==> config.mk <==
export PLATFORM = ihp-sg13g2
export DESIGN_NAME = if_id_stage
export DESIGN_NICKNAME = d
export VERILOG_FILES = /design/src/rtl/if_id_stage.sv
export SDC_FILE = /design/constraint.sdc
export NUM_CORES = 1
export LEC_CHECK = 0
export BUFFER_PORTS_ARGS = -buffer_cell sg13g2_buf_4
export CAP_MARGIN = 0
export CORE_ASPECT_RATIO = 0.9
export CORE_MARGIN = 24
export CORE_UTILIZATION = 49
export CTS_CLUSTER_SIZE = 4
export DETAILED_ROUTE_END_ITERATION = 10
export PLACE_DENSITY_LB_ADDON = 0.25
export SYNTH_ARGS = -nofsm -noshare
export SYNTH_HDL_FRONTEND = slang
export SYNTH_SLANG_ARGS = --single-unit
export TNS_END_PERCENT = 20
==> constraint.sdc <==
create_clock -name clk -period 1.9 [get_ports clk]
set_input_delay 0.475 -clock clk [delete_from_list [all_inputs] [get_ports clk]]
set_output_delay 0.475 -clock clk [all_outputs]
set_load 0.005 [all_outputs]
==> src/rtl/if_id_stage.sv <==
// ---------------------------------------------------------------------------
// if_id_stage
//
// IF/ID pipeline register with load-use hazard detection and branch squash.
// Sits directly downstream of the fetch stage.
//
// * Latches the fetched instruction and PC. If the incoming values are
//   applied before posedge N, they appear on id_* after posedge N.
// * Detects a load-use hazard against the LDUR currently in EX. On a hazard
//   it holds id_* for one cycle, drops pc_write so fetch holds its PC, and
//   raises id_bubble so decode zeroes its control signals.
// * After a taken branch it replaces FLUSH_CYCLES fetched slots with
//   NOP_INSTR (id_valid=0), so decode never sees wrong-path instructions.
//
// Parameters
//   NOP_INSTR     encoding injected on bubble/flush (ADD X31,X31,X31)
//   FLUSH_CYCLES  number of fetched slots squashed after br_taken (1..3)
//
// Ports
//   clk         in   1   clock, all state updates on posedge
//   reset       in   1   synchronous, active-high
//   if_instr    in   32  instruction from fetch
//   if_pc       in   64  PC of if_instr
//   br_taken    in   1   EX-stage branch resolved taken (1-cycle pulse)
//   ex_memread  in   1   instruction in EX is LDUR
//   ex_rd       in   5   destination register of the instruction in EX
//   id_instr    out  32  instruction presented to decode
//   id_pc       out  64  PC presented to decode
//   id_valid    out  1   1 = real instruction, 0 = bubble/NOP
//   pc_write    out  1   0 = fetch must hold its PC this cycle
//   id_bubble   out  1   1 = decode must zero its control signals
//   stall_cnt   out  32  perf: load-use stall cycles
//   flush_cnt   out  32  perf: squashed slots
//
// Build option
//   IFID_PERF_EN  when defined, stall_cnt/flush_cnt are 32-bit wrapping
//                 counters cleared by reset. When undefined, the counters
//                 are not built and both outputs are tied to zero.
// ---------------------------------------------------------------------------
module if_id_stage #(
  parameter logic [31:0] NOP_INSTR    = 32'h8B1F03FF,
  parameter int unsigned FLUSH_CYCLES = 1
) (
  input  logic        clk,
  input  logic        reset,
  input  logic [31:0] if_instr,
  input  logic [63:0] if_pc,
  input  logic        br_taken,
  input  logic        ex_memread,
  input  logic [4:0]  ex_rd,
  output logic [31:0] id_instr,
  output logic [63:0] id_pc,
  output logic        id_valid,
  output logic        pc_write,
  output logic        id_bubble,
  output logic [31:0] stall_cnt,
  output logic [31:0] flush_cnt
);

  // Remaining squash slots loaded on the branch edge; the branch cycle itself
  // is the first squashed slot, hence the minus one.
  localparam logic [1:0] FLUSH_INIT = 2'(FLUSH_CYCLES - 1);

  typedef enum logic [1:0] {
    RUN   = 2'd0,
    STALL = 2'd1,
    FLUSH = 2'd2
  } state_t;

  state_t     state;
  logic [1:0] squash_cnt;
  logic       hazard;

  // True when the instruction reads register rd as a source. Rn and Rm are
  // always treated as sources (a false positive only costs one stall); Rt is
  // a source only for stores (STUR) and compare-and-branch (CBZ).
  function automatic logic reads_reg(input logic [31:0] instr,
                                     input logic [4:0]  rd);
    logic rt_is_src;
    rt_is_src = (instr[31:21] == 11'h7C0) || (instr[31:24] == 8'hB4);
    return (instr[9:5] == rd) || (instr[20:16] == rd) ||
           (rt_is_src && (instr[4:0] == rd));
  endfunction

  // X31 is the zero register in this context, so a load to it never
  // produces a value that decode could depend on.
  always_comb begin
    hazard    = ex_memread && (ex_rd != 5'd31) && id_valid &&
                reads_reg(id_instr, ex_rd);
    // Only stall from RUN: the held instruction in STALL must not stall
    // again, and a taken branch overrides the stall entirely.
    id_bubble = hazard && (state == RUN) && !br_taken;
    pc_write  = !id_bubble;
  end

  // ---- IF -> ID register boundary ----
  always_ff @(posedge clk) begin
    if (reset) begin
      state      <= RUN;
      squash_cnt <= 2'd0;
      id_instr   <= NOP_INSTR;
      id_pc      <= 64'd0;
      id_valid   <= 1'b0;
    end else if (br_taken) begin
      // A taken branch restarts the squash from any state and cancels a
      // pending stall. The PC still follows fetch for trace purposes; it is
      // meaningless while id_valid is low.
      id_instr   <= NOP_INSTR;
      id_pc      <= if_pc;
      id_valid   <= 1'b0;
      squash_cnt <= FLUSH_INIT;
      state      <= (FLUSH_INIT == 2'd0) ? RUN : FLUSH;
    end else begin
      case (state)
        FLUSH: begin
          id_instr   <= NOP_INSTR;
          id_pc      <= if_pc;
          id_valid   <= 1'b0;
          squash_cnt <= squash_cnt - 2'd1;
          if (squash_cnt == 2'd1) begin
            state <= RUN;
          end
        end
        STALL: begin
          // Exactly one held cycle; fetch held its PC, so if_* now carries
          // the instruction that was blocked during the hazard cycle.
          id_instr <= if_instr;
          id_pc    <= if_pc;
          id_valid <= 1'b1;
          state    <= RUN;
        end
        default: begin
          if (id_bubble) begin
            state <= STALL;
          end else begin
            id_instr <= if_instr;
            id_pc    <= if_pc;
            id_valid <= 1'b1;
          end
        end
      endcase
    end
  end

`ifdef IFID_PERF_EN
  logic [31:0] stall_cnt_q;
  logic [31:0] flush_cnt_q;

  // Squashed slots are the branch cycle plus every FLUSH cycle; a branch
  // arriving during FLUSH counts once, not twice.
  always_ff @(posedge clk) begin
    if (reset) begin
      stall_cnt_q <= 32'd0;
      flush_cnt_q <= 32'd0;
    end else begin
      if (id_bubble) begin
        stall_cnt_q <= stall_cnt_q + 32'd1;
      end
      if (br_taken || (state == FLUSH)) begin
        flush_cnt_q <= flush_cnt_q + 32'd1;
      end
    end
  end

  assign stall_cnt = stall_cnt_q;
  assign flush_cnt = flush_cnt_q;
`else
  assign stall_cnt = 32'd0;
  assign flush_cnt = 32'd0;
`endif

endmodule
# Word-level counts from Yosys, hierarchy flattened
# Cells that the tools add are included.
[op_classes]
mux = 10
n_eq_ne = 12
reduce_logical = 16
n_addsub = 1
[op_table]
columns = ["operator", "n"]
rows = [
  ["$mux W64", 3],
  ["$pmux W32 S2", 1],
  ["$mux W32", 1],
  ["$eq A5 B5 Y1", 3],
  ["$eq A11 B11 Y1 const B", 1],
  ["$eq A8 B8 Y1 const B", 1],
  ["$logic_and A1 B1 Y1", 6],
  ["$ne A5 B5 Y1 const B", 1],
  ["$eq A2 B1 Y1 const B", 2],
  ["$mux W2", 2],
  ["$pmux W2 S2", 1],
  ["$reduce_or A2 Y1", 2],
  ["$logic_or A1 B1 Y1", 3],
  ["$ne A3 B1 Y1 const B", 1],
  ["$ne A3 B3 Y1 const B", 1],
  ["$reduce_bool A3 Y1", 1],
  ["$eq A2 B2 Y1 const B", 1],
  ["$logic_not A1 Y1", 2],
  ["$logic_not A2 Y1", 1],
  ["$ne A2 B2 Y1 const B", 1],
  ["$pmux W1 S2", 1],
  ["$reduce_and A2 Y1", 1],
  ["$sub A2 B1 Y2 const B", 1],
  ["$mux W1", 1],
]
[word_totals]
inputBits = 105
out_inout_bits = 163
wordCells = 44
regBits = 101

# Depth between registers and ports, before layout
# Gate-level depths: netlist of run 1.
[depth]
word_depth = 10
depth_mapped = 8
depth_no_buf = 5

# Worst setup path before layout of run 1
# OpenSTA, ideal clock, no wires.
[synth_path]
kind = "in2out"
start = "input ex_rd[0]"
end = "output pc_write"
arrival_time_ns = 1.345
stages = 8
path_buffers = 3
required_ns = 1.425
slack_ns = 0.080
path_cell_list = "xnor2_1 -> nand4_1 -> or4_1 -> a221oi_1 -> buf_8 -> buf_16 -> buf_16 -> inv_1"
[synth_via]
elab_chain_len = 7
word_cells_on_any_way = 13
cone_classes = "eq/ne (4); reduce/logical (9)"
[synth_lines]
columns = ["item", "line", "text"]
rows = [
  ["start, declared", "50", "input logic [4:0] ex_rd,"],
  ["$ne A5 B5 Y1 (tied with other cells)", "88", "hazard = ex_memread && (ex_rd != 5'd31) && id_valid &&"],
  ["$logic_and A1 B1 Y1 (tied with other cells)", "88", ""],
  ["$logic_and A1 B1 Y1 or $logic_or A1 B1 Y1 (tied branches)", "88, 81", ""],
  ["$logic_and A1 B1 Y1 *", "88", ""],
  ["$logic_and A1 B1 Y1 * (2 in series)", "92", "id_bubble = hazard && (state == RUN) && !br_taken;"],
  ["named net id_bubble", "55", "output logic id_bubble,"],
  ["$logic_not A1 Y1 *", "93", "pc_write = !id_bubble;"],
  ["end, declared", "54", "output logic pc_write,"],
]
# The timed path passes the listed nets; every way through them passes the cells marked *.

# Worst setup path in the final report of run 1
[layout_path]
start = "input ex_rd[4]"
end = "output pc_write"
[layout_via]
elab_chain_len = 7
word_cells_on_any_way = 13
cone_classes = "eq/ne (4); reduce/logical (9)"
[layout_lines]
columns = ["item", "line"]
rows = [
  ["$ne A5 B5 Y1 (tied with other cells)", "88"],
  ["$logic_and A1 B1 Y1 (tied with other cells)", "88"],
  ["$logic_and A1 B1 Y1 or $logic_or A1 B1 Y1 (tied branches)", "88, 81"],
  ["$logic_and A1 B1 Y1 *", "88"],
  ["$logic_and A1 B1 Y1 * (2 in series)", "92"],
  ["$logic_not A1 Y1 *", "93"],
]
# Every way passes the cells marked *; elsewhere a longest branch is shown, timed or not.

==> results of run 1 <==
## timing repair
item | CTS | global route
cloned | 0 | 0
hold endpoints to repair | 0 | 0
setup buffers | 1 | 0
pin swaps | 1 | 5
hold buffers | 0 | 0
gates resized for setup | 0 | 13
endpoints found under the setup margin | 2 | 2
## power by group through the flow
| stage | Clock, mW | Sequential [mW] | Combinational [mW] |
|---|---|---|---|
| 4_1_cts | 1.96 | 2.89 | 0.511 |
| 6_report | 1.91 | 2.89 | 0.522 |
| 5_1_grt | 2.03 | 2.90 | 0.568 |
| 3_3_place_gp | 0 | 2.91 | 0.498 |
| 2_1_floorplan | 0 | 2.90 | 0.250 |
| 3_5_place_dp | 0 | 2.91 | 0.507 |
## cells in the final DEF, fill, tap and decap left out, types with 3 or more instances in the layout
master	n
sg13g2_and2_1	27
sg13g2_buf_1	38
sg13g2_buf_16	16
sg13g2_buf_2	5
sg13g2_buf_4	204
sg13g2_buf_8	10
sg13g2_dfrbpq_1	92
sg13g2_dfrbpq_2	6
sg13g2_inv_1	16
sg13g2_mux2_1	87
sg13g2_mux2_2	9
sg13g2_nand2b_1	38
sg13g2_nand4_1	3
sg13g2_nor2_1	3
sg13g2_nor2b_1	128
sg13g2_nor3_2	3
sg13g2_tiehi	98
sg13g2_tielo	64
sg13g2_xnor2_1	5
sg13g2_xor2_1	10
## cells by family after synthesis
logic type      Yosys count  synth area share
simple gates            207             0.195
buf+inv                 100            0.0976
flops                    98             0.497
mux                      96             0.182
xor+xnor                 15            0.0225
compound gates            4           0.00450
other cells               2           0.00150
## worst min-delay path, stage by stage, from the launching register on
cell             delay [ns]
sg13g2_dfrbpq_1        0.18
sg13g2_inv_1           0.05
sg13g2_and3_1          0.08
## sequential cells by signal, indices dropped and copies added, names as in the netlist
name	cells
id_valid	1
state	1
id_instr	32
id_pc	64
## per-layer routing
| layer | global-route usage | part of all wire | vias up |
|---|---|---|---|
| Metal2 | 0.230 | 0.57 | 1787 |
| Metal5 | 0 | 0.00030 | - |
| Metal3 | 0.131 | 0.42 | 38 |
| Metal4 | 0 | 0.0087 | 2 |
| Metal1 | - | - | 2219 |
## cells in the mapped netlist
library cell | n | area, µm²
sg13g2_mux2_1 | 87 | 1580
sg13g2_nor3_1 | 3 | 27.2
sg13g2_a221oi_1 | 1 | 14.5
sg13g2_buf_16 | 2 | 90.7
sg13g2_and4_1 | 1 | 14.5
sg13g2_buf_1 | 86 | 624
sg13g2_xor2_1 | 10 | 145
sg13g2_nor2_1 | 4 | 29.0
sg13g2_or4_1 | 1 | 14.5
sg13g2_inv_1 | 3 | 16.3
sg13g2_a21oi_1 | 1 | 9.07
sg13g2_nand2b_1 | 38 | 345
sg13g2_tiehi | 1 | 7.26
sg13g2_xnor2_1 | 5 | 72.6
sg13g2_dfrbpq_1 | 98 | 4800
sg13g2_and2_1 | 27 | 245
sg13g2_nand4_1 | 3 | 32.7
sg13g2_and3_1 | 1 | 12.7
sg13g2_o21ai_1 | 1 | 9.07
sg13g2_tielo | 1 | 7.26
sg13g2_nand2_1 | 1 | 7.26
sg13g2_mux2_2 | 9 | 180
sg13g2_a22oi_1 | 1 | 10.8
sg13g2_nor2b_1 | 128 | 1160
sg13g2_buf_8 | 9 | 212
## area by class of cell
type / count / share of cell area
Multi-Input combinational cell: 322 / 0.276
Inverter: 3 / 0.00127
Clock inverter: 14 / 0.00534
Sequential cell: 98 / 0.337
Timing Repair Buffer: 256 / 0.245
Clock buffer: 17 / 0.0526
Tie cell: 162 / 0.0825
## worst paths after layout
| check | end | from |
|---|---|---|
| hold / removal | state[0]$_SDFFE_PP0P_ | state[0]$_SDFFE_PP0P_ |
| hold reg to reg | state[0]$_SDFFE_PP0P_ | state[0]$_SDFFE_PP0P_ |
| setup / recovery | pc_write | ex_rd[4] |
| setup reg to reg | id_instr[31]$_SDFFE_PP1P_ | id_instr[0]$_SDFFE_PP1P_ |
## stage by stage
step	hold slack [ns]	setup TNS (ns)	setup WS (ns)	instances
6_report	0.348	0	0.0235	872
5_1_grt	0.373	-0.0603	-0.0331	872
4_1_cts	0.355	0	0.00862	872
3_5_place_dp	0.346	-0.871	-0.0538	840
3_3_place_gp	0.321	-0.0154	-0.0154	840
2_1_floorplan	0.286	0	0.0805	682
==> results.md, run 1 <==
- The flow ran to the end, but the final reports show violations.
- The checks that failed: max-fanout violations.
- The maximum clock frequency is 533 MHz.
- Of the total power, registers draw 0.543.
- The tap cell instance count is 0.
- In the detailed route, the total length drawn on Metal3 is 9840 µm.
- Routability-driven placement finished with a final weighted congestion of 0.585.
- The dominant delay contributor by cell family on the critical path is buffers and inverters.
- The share of total power dissipated in the clock network is 0.359.
- At the worst endpoint, the arrival time is 1.40 ns.
- TritonCTS created 17 clock buffers.
- The wire length after detailed routing is 23,600 µm.
- The Metal2 routed wirelength after detailed routing is 13,500 µm.
- The number of global-route vias before repair is 4,415.
- The register area share after synthesis is 0.497.
- Clock skew on the completed layout was measured at 0.00826 ns.
- The number of diodes added for antenna fixing is 0.
- The total via count after detailed routing is 4,046.
- The post-route cell area is 14,300 µm².
- Dividing the detail-routed via count by the number of cells gives 4.64.
- The power density normalized to cell area is 374 nW/µm².
- The die extent in y is 181 µm.
- Walking the worst path, the cells encountered are buf_4 > buf_2 > xor2_1 > nor3_2 > a22oi_1 > a221oi_1 > buf_4 > inv_2 > buf_4.
- The growth of design area from synthesis to finish is 47.5%.
- The max-fanout violation count is 1.
- After detailed routing, the average wire length per cell comes to 27.0 µm.
- The number of top-level design ports is 268.
- The internal power of the cells totals 4.46 mW.
- The number of cells on the worst hold path is 2.
- The slew at the pin with the worst max-slew slack is 0.289 ns.
- The worst setup path is of the in -> out kind.
- The biggest fanout along the worst timing path is 3.
- For the worst setup path, the data required time is 1.42 ns.
- During placement, the flow inserted port buffers numbering 203.
- The count of synthesis-stage warnings from yosys is 1.
- The count of state elements after synthesis is 98.
- For this run, the detailed router's first-pass iteration total came to 4.
- Summing all multi-input logic gate instances after layout gives 3930 µm².
- The floorplan step defined a die boundary enclosing 35,500 µm².
- The final HPWL from detailed placement is 20,100 µm.
- The distinct cell type count after synthesis is 25.
- The filler cells instantiated in the layout total 796.
- The max-slew violation total from the final report is 0.
- The cell leakage power is 428 nW.
- The power dissipated by switching net loads is 862 µW.
- Synthesis produced a netlist whose cell count is 522.
- The detail route stage leaves a number of antenna-violating nets equal to 0.
- The final net count is 965.
- Registers take 4810 µm².
- Entering global routing, the biggest net connects 17 pins.
- For this run, the share of the core covered by cells in the final layout is 0.750.
- Setup violations remaining at the end of the flow were counted as 0.
- The clock edge transition at the registers on the reported setup and hold paths is 0.03 ns.
- In this design, the stage delay of the slowest critical-path cell is 0.19 ns.
- The DRC violation count after routing is 0.
- The routed design uses 205 µm of Metal4 wire.
- The cell area after technology mapping is 9670 µm².
- The clock period could shrink to 1.88 ns.
- The buffer and inverter count on the worst path is 5.
- The worst setup path is launched from an input port.
- The worst vdd rail ir drop is 5.02 mV.
- The hold violation count in the final report came to 0.
- The path class of the tightest hold or removal check is reg -> reg.
- By instance count, the cell type seen most on the critical path is sg13g2_buf_4.
- Dividing the final minimum period by the clock period gives 0.988.
- The critical path depth is 9.
- The switching power share of the total is 0.162.
- The nature of the critical path endpoint is an output pin.
- The total number of clock tree sinks is 98.
- Summed over all layers, the global routing overflow is 0.
- The initial detailed-routing violation count is 148.
- The clock reaches the later pin of the worst-skew pair after 0.29 ns.
- Of the cells placed in the final design, the portion with a size suffix greater than 1 is 0.292.
- The number of cell instances on the worst register-to-register path is 9.
- Max-cap violations in this run came to 0.
- The total global-route track usage is 0.0874.
- Once placement finished, the instance area stood at 13,400 µm².
- The mean area per synthesized cell is 18.5 µm².
- The TritonCTS clock tree is done.
- The standard cell core area is 19,000 µm².
- The internal reg-to-reg setup slack is 0.19 ns.
- The share of total power dissipated in combinational logic is 0.098.
- The cell at the root of the clock tree is sg13g2_buf_8.
- The largest individual stage delay along the critical path comes from the cell sg13g2_a221oi_1.
- The total number of H-tree levels is 4.
- The longest clock path from root to sink contains 2 buffers.
- The width of the die is 196 µm.
- The first global-routing pass estimated 34,600 µm of wire.
- The number of antenna violations at the first check in global routing is 0.
- The number of cell rows is 34.
- The relative slew slack is 0.885.
- Setup repair after global routing could not meet its margin everywhere.
- Power comes to 5.33 mW.
- The starting utilization of the core area is 0.509.
Power figures use the tool's default switching activity.
==> inputs of run 2 (changes only) <==
--- a/config.mk
+++ b/config.mk
@@ -13,6 +13,7 @@
 export CTS_CLUSTER_SIZE = 4
 export DETAILED_ROUTE_END_ITERATION = 10
 export PLACE_DENSITY_LB_ADDON = 0.25
+export REMOVE_ABC_BUFFERS = 1
 export SYNTH_ARGS = -nofsm -noshare
 export SYNTH_HDL_FRONTEND = slang
 export SYNTH_SLANG_ARGS = --single-unit
==> results.md, run 2 (same netlist as run 1, synthesis figures left out) <==
- The routed wire length per instance is 28.1 µm (was 27.0 µm).
- The post-layout instance count excluding filler cells is 875 (was 872).
- Commonest cells after routing, fill and taps aside: 201 x sg13g2_buf_4, 128 x sg13g2_nor2b_1, 98 x sg13g2_tiehi (was 204 x sg13g2_buf_4, 128 x sg13g2_nor2b_1, 98 x sg13g2_tiehi).
- The register name with the most flops is id_pc (unchanged).
- The post-route worst setup slack is -0.00761 ns (was 0.0235 ns).
- The number of violations of the max-capacitance limit is 0 (unchanged).
- The data arrival at the endpoint of the critical path is 1.43 ns (was 1.40 ns).
- The standard cell core area is 19,000 µm² (unchanged).
- The largest net degree at the start of global routing is 17 (unchanged).
- The max-slew violation total from the final report is 0 (unchanged).
- The cell leakage power came to 429 nW (was 428 nW).
- The tap cell instance count is 0 (unchanged).
- The shortest clock period the worst path allows after layout is 1.91 ns (was 1.88 ns).
- The final cell utilization of the core is 0.754 (was 0.750).
- The CTS buffer count is 17 (unchanged).
- The ratio of cells with drive above 1 in the final layout is 0.295 (was 0.292).
- The initial detailed-routing violation count is 179 (was 148).
- The first-pass iteration count of the detailed router is 4 (unchanged).
- The category of the most critical setup path is in -> out (unchanged).
- The wire length after detailed routing came to 24,600 µm (was 23,600 µm).
- The die extent in y was 181 µm (unchanged).
- The worst clock skew is 0.00548 ns (was 0.00826 ns).
- The most common cell after layout, fill and taps aside is sg13g2_buf_4 (unchanged).
- The floorplan die area is 35,500 µm² (unchanged).
- The max-fanout violation count is 1 (unchanged).
- The relative slew slack is 0.859 (was 0.885).
- The count of antenna-violating nets left after detailed routing is 0 (unchanged).
- The slew at the pin with the worst max-slew slack was 0.353 ns (was 0.289 ns).
- The final-layout fill cell count is 773 (was 796).
- The number of diodes added for antenna fixing is 0 (unchanged).
- The total number of H-tree levels is 4 (unchanged).
- The flip-flop count of the largest register, all copies and words added was 64 (unchanged).
- The via-per-instance ratio came to 4.65 (was 4.64).
- The clock edge transition at the registers on the reported setup and hold paths is 0.03 ns (about the same).
- The kind of launch point of the worst setup path was an input port (unchanged).
- The post-route cell area is 14,300 µm² (about the same).
- The count of input and output buffers is 203 (unchanged).
- The final net count is 968 (was 965).
- The width of the die is 196 µm (unchanged).
- The total global-route track usage came to 0.0910 (was 0.0874).
- The placed instance area is 13,300 µm² (was 13,400 µm²).
- The total number of clock tree sinks is 98 (unchanged).
- The DRC violation count after routing was 0 (unchanged).
- The placer congestion estimate is 0.599 (was 0.585).
- Run status: finished with violations (unchanged).
- The maximum buffer depth of the clock tree was 2 (unchanged).
- The clock latency reported for the late side of the worst-skew pair is 0.29 ns (about the same).
- The total via count after detailed routing is 4,065 (was 4,046).
- The starting utilization of the core area is 0.509 (unchanged).
- The number of global-route vias before repair is 4,501 (was 4,415).
- The TritonCTS clock tree was done (unchanged).
- The biggest fanout along the worst timing path is 4 (was 3).
- The ratio of final minimum period to clock period is 1.00 (was 0.988).
- The cell at the root of the clock tree is sg13g2_buf_8 (unchanged).
- The number of top-level design ports is 268 (unchanged).
- The class of the tightest hold or removal check is reg -> reg (unchanged).
- The cell total after placement was 838 (was 840).
- Registers with the most flip-flops: id_pc: 64 flops, id_instr: 32 flops (unchanged).
- The final global-route overflow total is 0 (unchanged).
- The final-layout worst hold slack is 0.328 ns (was 0.348 ns).
- The worst vdd rail ir drop was 26.0 mV (was 5.02 mV).
- The number of cell rows was 34 (unchanged).
- The first-pass GRT wire length is 35,500 µm (was 34,600 µm).
- The nature of the critical path endpoint was an output pin (unchanged).
- The count of final setup violators was 1 (was 0).
- The required time of the worst setup path was 1.42 ns (about the same).
- The total negative setup slack is -0.00761 ns (was 0 ns).
- Failing checks: max-fanout violations, negative setup slack (was max-fanout violations).
- The final HPWL from detailed placement was 20,600 µm (was 20,100 µm).
- The hold violation count in the final report was 0 (unchanged).
- The growth of design area from synthesis to finish is 48.3% (was 47.5%).
- The number of antenna violations at the first check in global routing is 0 (unchanged).
- The power density normalized to cell area is 373 nW/µm² (was 374 nW/µm²).
- The maximum clock frequency came to 524 MHz (was 533 MHz).
- Unrepaired setup endpoints after global routing: yes (unchanged).
## run 2: critical path: stages
cell             delay (ns)
sg13g2_buf_8           0.06
sg13g2_xnor2_1         0.09
sg13g2_nand4_1         0.15
sg13g2_or4_1           0.22
sg13g2_a221oi_1        0.16
sg13g2_buf_4           0.16
sg13g2_inv_4           0.03
sg13g2_buf_8           0.07
## run 2: stage by stage
step                worst slack [ns]  total power, mW
finish                      -0.00761             5.35
global route                  -0.100             5.53
CTS                         -0.00711             5.38
detailed placement          -0.00653             3.42
global placement              0.0201             3.41
floorplan                      -4.35             3.11
## run 2: final timing paths
path | cells after the start | slack, ns | end | start
worst max-delay path | 8 | -0.008 | pc_write | ex_rd[0]
worst min-delay path | 2 | 0.33 | state[0]$_SDFFE_PP0P_ | state[0]$_SDFFE_PP0P_
worst max register to register | 9 | 0.15 | id_instr[25]$_SDFFE_PP1P_ | id_instr[0]$_SDFFE_PP1P_
worst min register to register | 2 | 0.33 | state[0]$_SDFFE_PP0P_ | state[0]$_SDFFE_PP0P_
## run 2: repair_timing
item,CTS,global route
hold buffers,0,0
cloned,0,0
setup endpoints to repair,2,3
pin swaps,4,4
resized for setup,17,0
setup buffers,4,2
## run 2: layer usage
layer	vias up	track usage	routed length [µm]
Metal1	2226	-	-
Metal5	-	0	0
Metal3	51	0.150	11200
Metal4	0	0.00296	555
Metal2	1788	0.219	12900
## run 2: layout make-up
| type | count | area, µm² | share of cell area |
|---|---|---|---|
| clock buffers | 17 | 749 | 0.0523 |
| flip-flops and latches | 98 | 4810 | 0.336 |
| repair buffers | 259 | 3580 | 0.250 |
| clock inverters | 14 | 76.2 | 0.00532 |
| multi-input cells | 322 | 3910 | 0.273 |
| tie cells | 162 | 1180 | 0.0820 |
| inverters | 3 | 21.8 | 0.00152 |
## run 2: report_power, final
| part | internal [mW] | switching [mW] |
|---|---|---|
| sequential | 2.85 | 0.0428 |
| clock | 1.28 | 0.645 |
| combinational | 0.343 | 0.191 |
| total | 4.47 | 0.879 |
==> inputs of run 3 (changes only) <==
--- a/config.mk
+++ b/config.mk
@@ -5,13 +5,16 @@
 export SDC_FILE = /design/constraint.sdc
 export NUM_CORES = 1
 export LEC_CHECK = 0
-export BUFFER_PORTS_ARGS = -buffer_cell sg13g2_buf_4
 export CAP_MARGIN = 0
+export CELL_PAD_IN_SITES_DETAIL_PLACEMENT = 2
+export CELL_PAD_IN_SITES_GLOBAL_PLACEMENT = 2
 export CORE_ASPECT_RATIO = 0.9
 export CORE_MARGIN = 24
-export CORE_UTILIZATION = 49
+export CORE_UTILIZATION = 40
+export CTS_BUF_LIST = sg13g2_buf_8
 export CTS_CLUSTER_SIZE = 4
 export DETAILED_ROUTE_END_ITERATION = 10
+export DONT_BUFFER_PORTS = 1
 export PLACE_DENSITY_LB_ADDON = 0.25
 export REMOVE_ABC_BUFFERS = 1
 export SYNTH_ARGS = -nofsm -noshare
==> results.md, run 3 (same netlist as run 1, synthesis figures left out) <==
- Run status: finished with violations (unchanged).
- Failing checks: max-fanout violations (was max-fanout violations, negative setup slack).
- The standard cell core area is 23,500 µm² (was 19,000 µm²).
- The number of cell rows is 38 (was 34).
- The ratio of cells with drive above 1 in the final layout is 0.0712 (was 0.295).
- The clock edge transition at the registers on the reported setup and hold paths came to 0.03 ns (about the same).
- The initial detailed-routing violation count is 158 (was 179).
- The DRC violation count after routing was 0 (unchanged).
- The largest net degree at the start of global routing is 130 (was 17).
- The length of routed Metal4 wiring is 63 µm (was 555 µm).
- The tap cell instance count is 0 (unchanged).
- The maximum clock frequency is 558 MHz (was 524 MHz).
- The post-route cell area is 10,800 µm² (was 14,300 µm²).
- The number of global-route vias before repair is 3,865 (was 4,501).
- The clock latency reported for the late side of the worst-skew pair came to 0.24 ns (was 0.29 ns).
- Commonest cells after routing, fill and taps aside: 128 x sg13g2_nor2b_1, 98 x sg13g2_tiehi, 95 x sg13g2_dfrbpq_1 (was 201 x sg13g2_buf_4, 128 x sg13g2_nor2b_1, 98 x sg13g2_tiehi).
- The count of final setup violators is 0 (was 1).
- The highest metal layer with signal wires is Metal4 (unchanged).
- The total global-route track usage came to 0.0788 (was 0.0910).
- The count of input and output buffers is 0 (was 203).
- The slew at the pin with the worst max-slew slack is 0.236 ns (was 0.353 ns).
- The class of the tightest hold or removal check is reg -> reg (unchanged).
- The combined area of the multi-input logic cells is 3920 µm² (was 3910 µm²).
- The biggest fanout along the worst timing path is 8 (was 4).
- The total number of clock tree sinks was 98 (unchanged).
- The number of violations of the max-capacitance limit is 0 (unchanged).
- The required time of the worst setup path is 1.42 ns (about the same).
- The number of gates resized after CTS is 0 (was 17).
- The wire length after detailed routing is 24,600 µm (unchanged).
- The category of the most critical setup path was reg -> out (was in -> out).
- The kind of launch point of the worst setup path was a flip-flop (was input port).
- The flip-flop and latch area is 4810 µm² (about the same).
- The Metal2 routed wirelength after detailed routing was 13,700 µm (was 12,900 µm).
- The relative slew slack is 0.906 (was 0.859).
- The number of antenna violations at the first check in global routing was 0 (unchanged).
- The count of buffers added by post-CTS timing repair for setup came to 0 (was 4).
- The nature of the critical path endpoint was an output pin (unchanged).
- The cell at the root of the clock tree is sg13g2_buf_8 (unchanged).
- The worst vdd rail ir drop is 3.38 mV (was 26.0 mV).
- The shortest clock period the worst path allows after layout is 1.79 ns (was 1.91 ns).
- Unrepaired setup endpoints after global routing: yes (unchanged).
- The growth of design area from synthesis to finish came to 11.2% (was 48.3%).
- The count of antenna-violating nets left after detailed routing came to 0 (unchanged).
- The total number of H-tree levels is 4 (unchanged).
- The first-pass GRT wire length came to 34,800 µm (was 35,500 µm).
- Registers with the most flip-flops: id_pc: 64 flops, id_instr: 32 flops (unchanged).
- The routed length on Metal3 is 10,800 µm (was 11,200 µm).
- The final total power is 4.37 mW (was 5.35 mW).
- The TritonCTS clock tree is done (unchanged).
- The total via count after detailed routing came to 3,358 (was 4,065).
- The via-per-instance ratio is 5.20 (was 4.65).
- The final HPWL from detailed placement is 20,800 µm (was 20,600 µm).
- The ratio of final minimum period to clock period is 0.944 (was 1.00).
- The floorplan die area is 41,400 µm² (was 35,500 µm²).
- The final-layout worst hold slack is 0.316 ns (was 0.328 ns).
- The final net count was 739 (was 968).
- The power density normalized to cell area is 406 nW/µm² (was 373 nW/µm²).
- The cell total after placement is 615 (was 838).
- The die extent in y is 195 µm (was 181 µm).
- The flip-flop count of the largest register, all copies and words added was 64 (unchanged).
- The cell leakage power is 836 nW (was 429 nW).
- The max-fanout violation count is 1 (unchanged).
- The starting utilization of the core area was 0.411 (was 0.509).
- The final global-route overflow total is 0 (unchanged).
- The maximum buffer depth of the clock tree came to 2 (unchanged).
- The number of top-level design ports came to 268 (unchanged).
- The placed instance area is 10,300 µm² (was 13,300 µm²).
- The worst clock skew came to 0.00458 ns (was 0.00548 ns).
- The final-layout fill cell count is 1,494 (was 773).
- The post-layout instance count excluding filler cells is 646 (was 875).
- The placer congestion estimate is 0.590 (was 0.599).
- The internal reg-to-reg setup slack is 0.24 ns (was 0.15 ns).
- The max-slew violation total from the final report is 0 (unchanged).
- The width of the die is 212 µm (was 196 µm).
- The hold buffer count at cts is 0 (unchanged).
- The CTS buffer count is 17 (unchanged).
- The number of diodes added for antenna fixing is 0 (unchanged).
- The most common cell after layout, fill and taps aside is sg13g2_nor2b_1 (was sg13g2_buf_4).
- The total negative setup slack came to 0 ns (was -0.00761 ns).
- The data arrival at the endpoint of the critical path is 1.32 ns (was 1.43 ns).
- The hold violation count in the final report came to 0 (unchanged).
- The routed wire length per instance was 38.1 µm (was 28.1 µm).
- The register name with the most flops is id_pc (unchanged).
- The first-pass iteration count of the detailed router is 4 (unchanged).
[run 3: changes by cell type in the layout (fill, tap and decap cells not counted), moves of 3 or more]
cell / change
sg13g2_buf_1: -20
sg13g2_buf_16: -18
sg13g2_buf_2: -6
sg13g2_buf_4: -199
sg13g2_buf_8: +14
sg13g2_dfrbpq_1: +3
sg13g2_dfrbpq_2: -3
[run 3: path summary, 6_finish.rpt]
| check | startpoint | to | cells after the start |
|---|---|---|---|
| setup reg to reg | id_instr[0]$_SDFFE_PP1P_ | id_instr[3]$_SDFFE_PP1P_ | 8 |
| setup / recovery | id_instr[0]$_SDFFE_PP1P_ | pc_write | 6 |
| hold reg to reg | state[0]$_SDFFE_PP0P_ | state[0]$_SDFFE_PP0P_ | 2 |
| hold / removal | state[0]$_SDFFE_PP0P_ | state[0]$_SDFFE_PP0P_ | 2 |
[run 3: metrics by stage]
stage / setup slack, ns / utilization
finish: 0.107 / 0.457
floorplan: -4.35 / -
global route: -0.0408 / 0.457
CTS: 0.00292 / 0.457
global placement: 0.0780 / 0.436
detailed placement: 0.0269 / 0.436
[run 3: critical path: stages (launching register included)]
cell	delay (ns)
sg13g2_dfrbpq_1	0.23
sg13g2_xnor2_1	0.12
sg13g2_nand4_1	0.12
sg13g2_or4_1	0.22
sg13g2_a221oi_1	0.20
sg13g2_buf_8	0.16
sg13g2_inv_4	0.03
[run 3: cell type report]
cell class              instances  area share
clock inverters                14     0.00709
tie cells                     162       0.109
inverters                       3     0.00202
repair buffers                 30      0.0332
clock buffers                  17      0.0373
flip-flops and latches         98       0.447
multi-input cells             322       0.364
[run 3: metal layers]
| layer | global-route usage | up-vias |
|---|---|---|
| Metal1 | - | 1769 |
| Metal2 | 0.196 | 1577 |
| Metal3 | 0.126 | 12 |
| Metal4 | 0 | 0 |
| Metal5 | 0 | - |
[run 3: power breakdown]
part           internal [mW]  total (mW)  switching (mW)
clock network          0.675        1.21           0.533
logic                  0.140       0.249           0.110
registers               2.85        2.91          0.0631
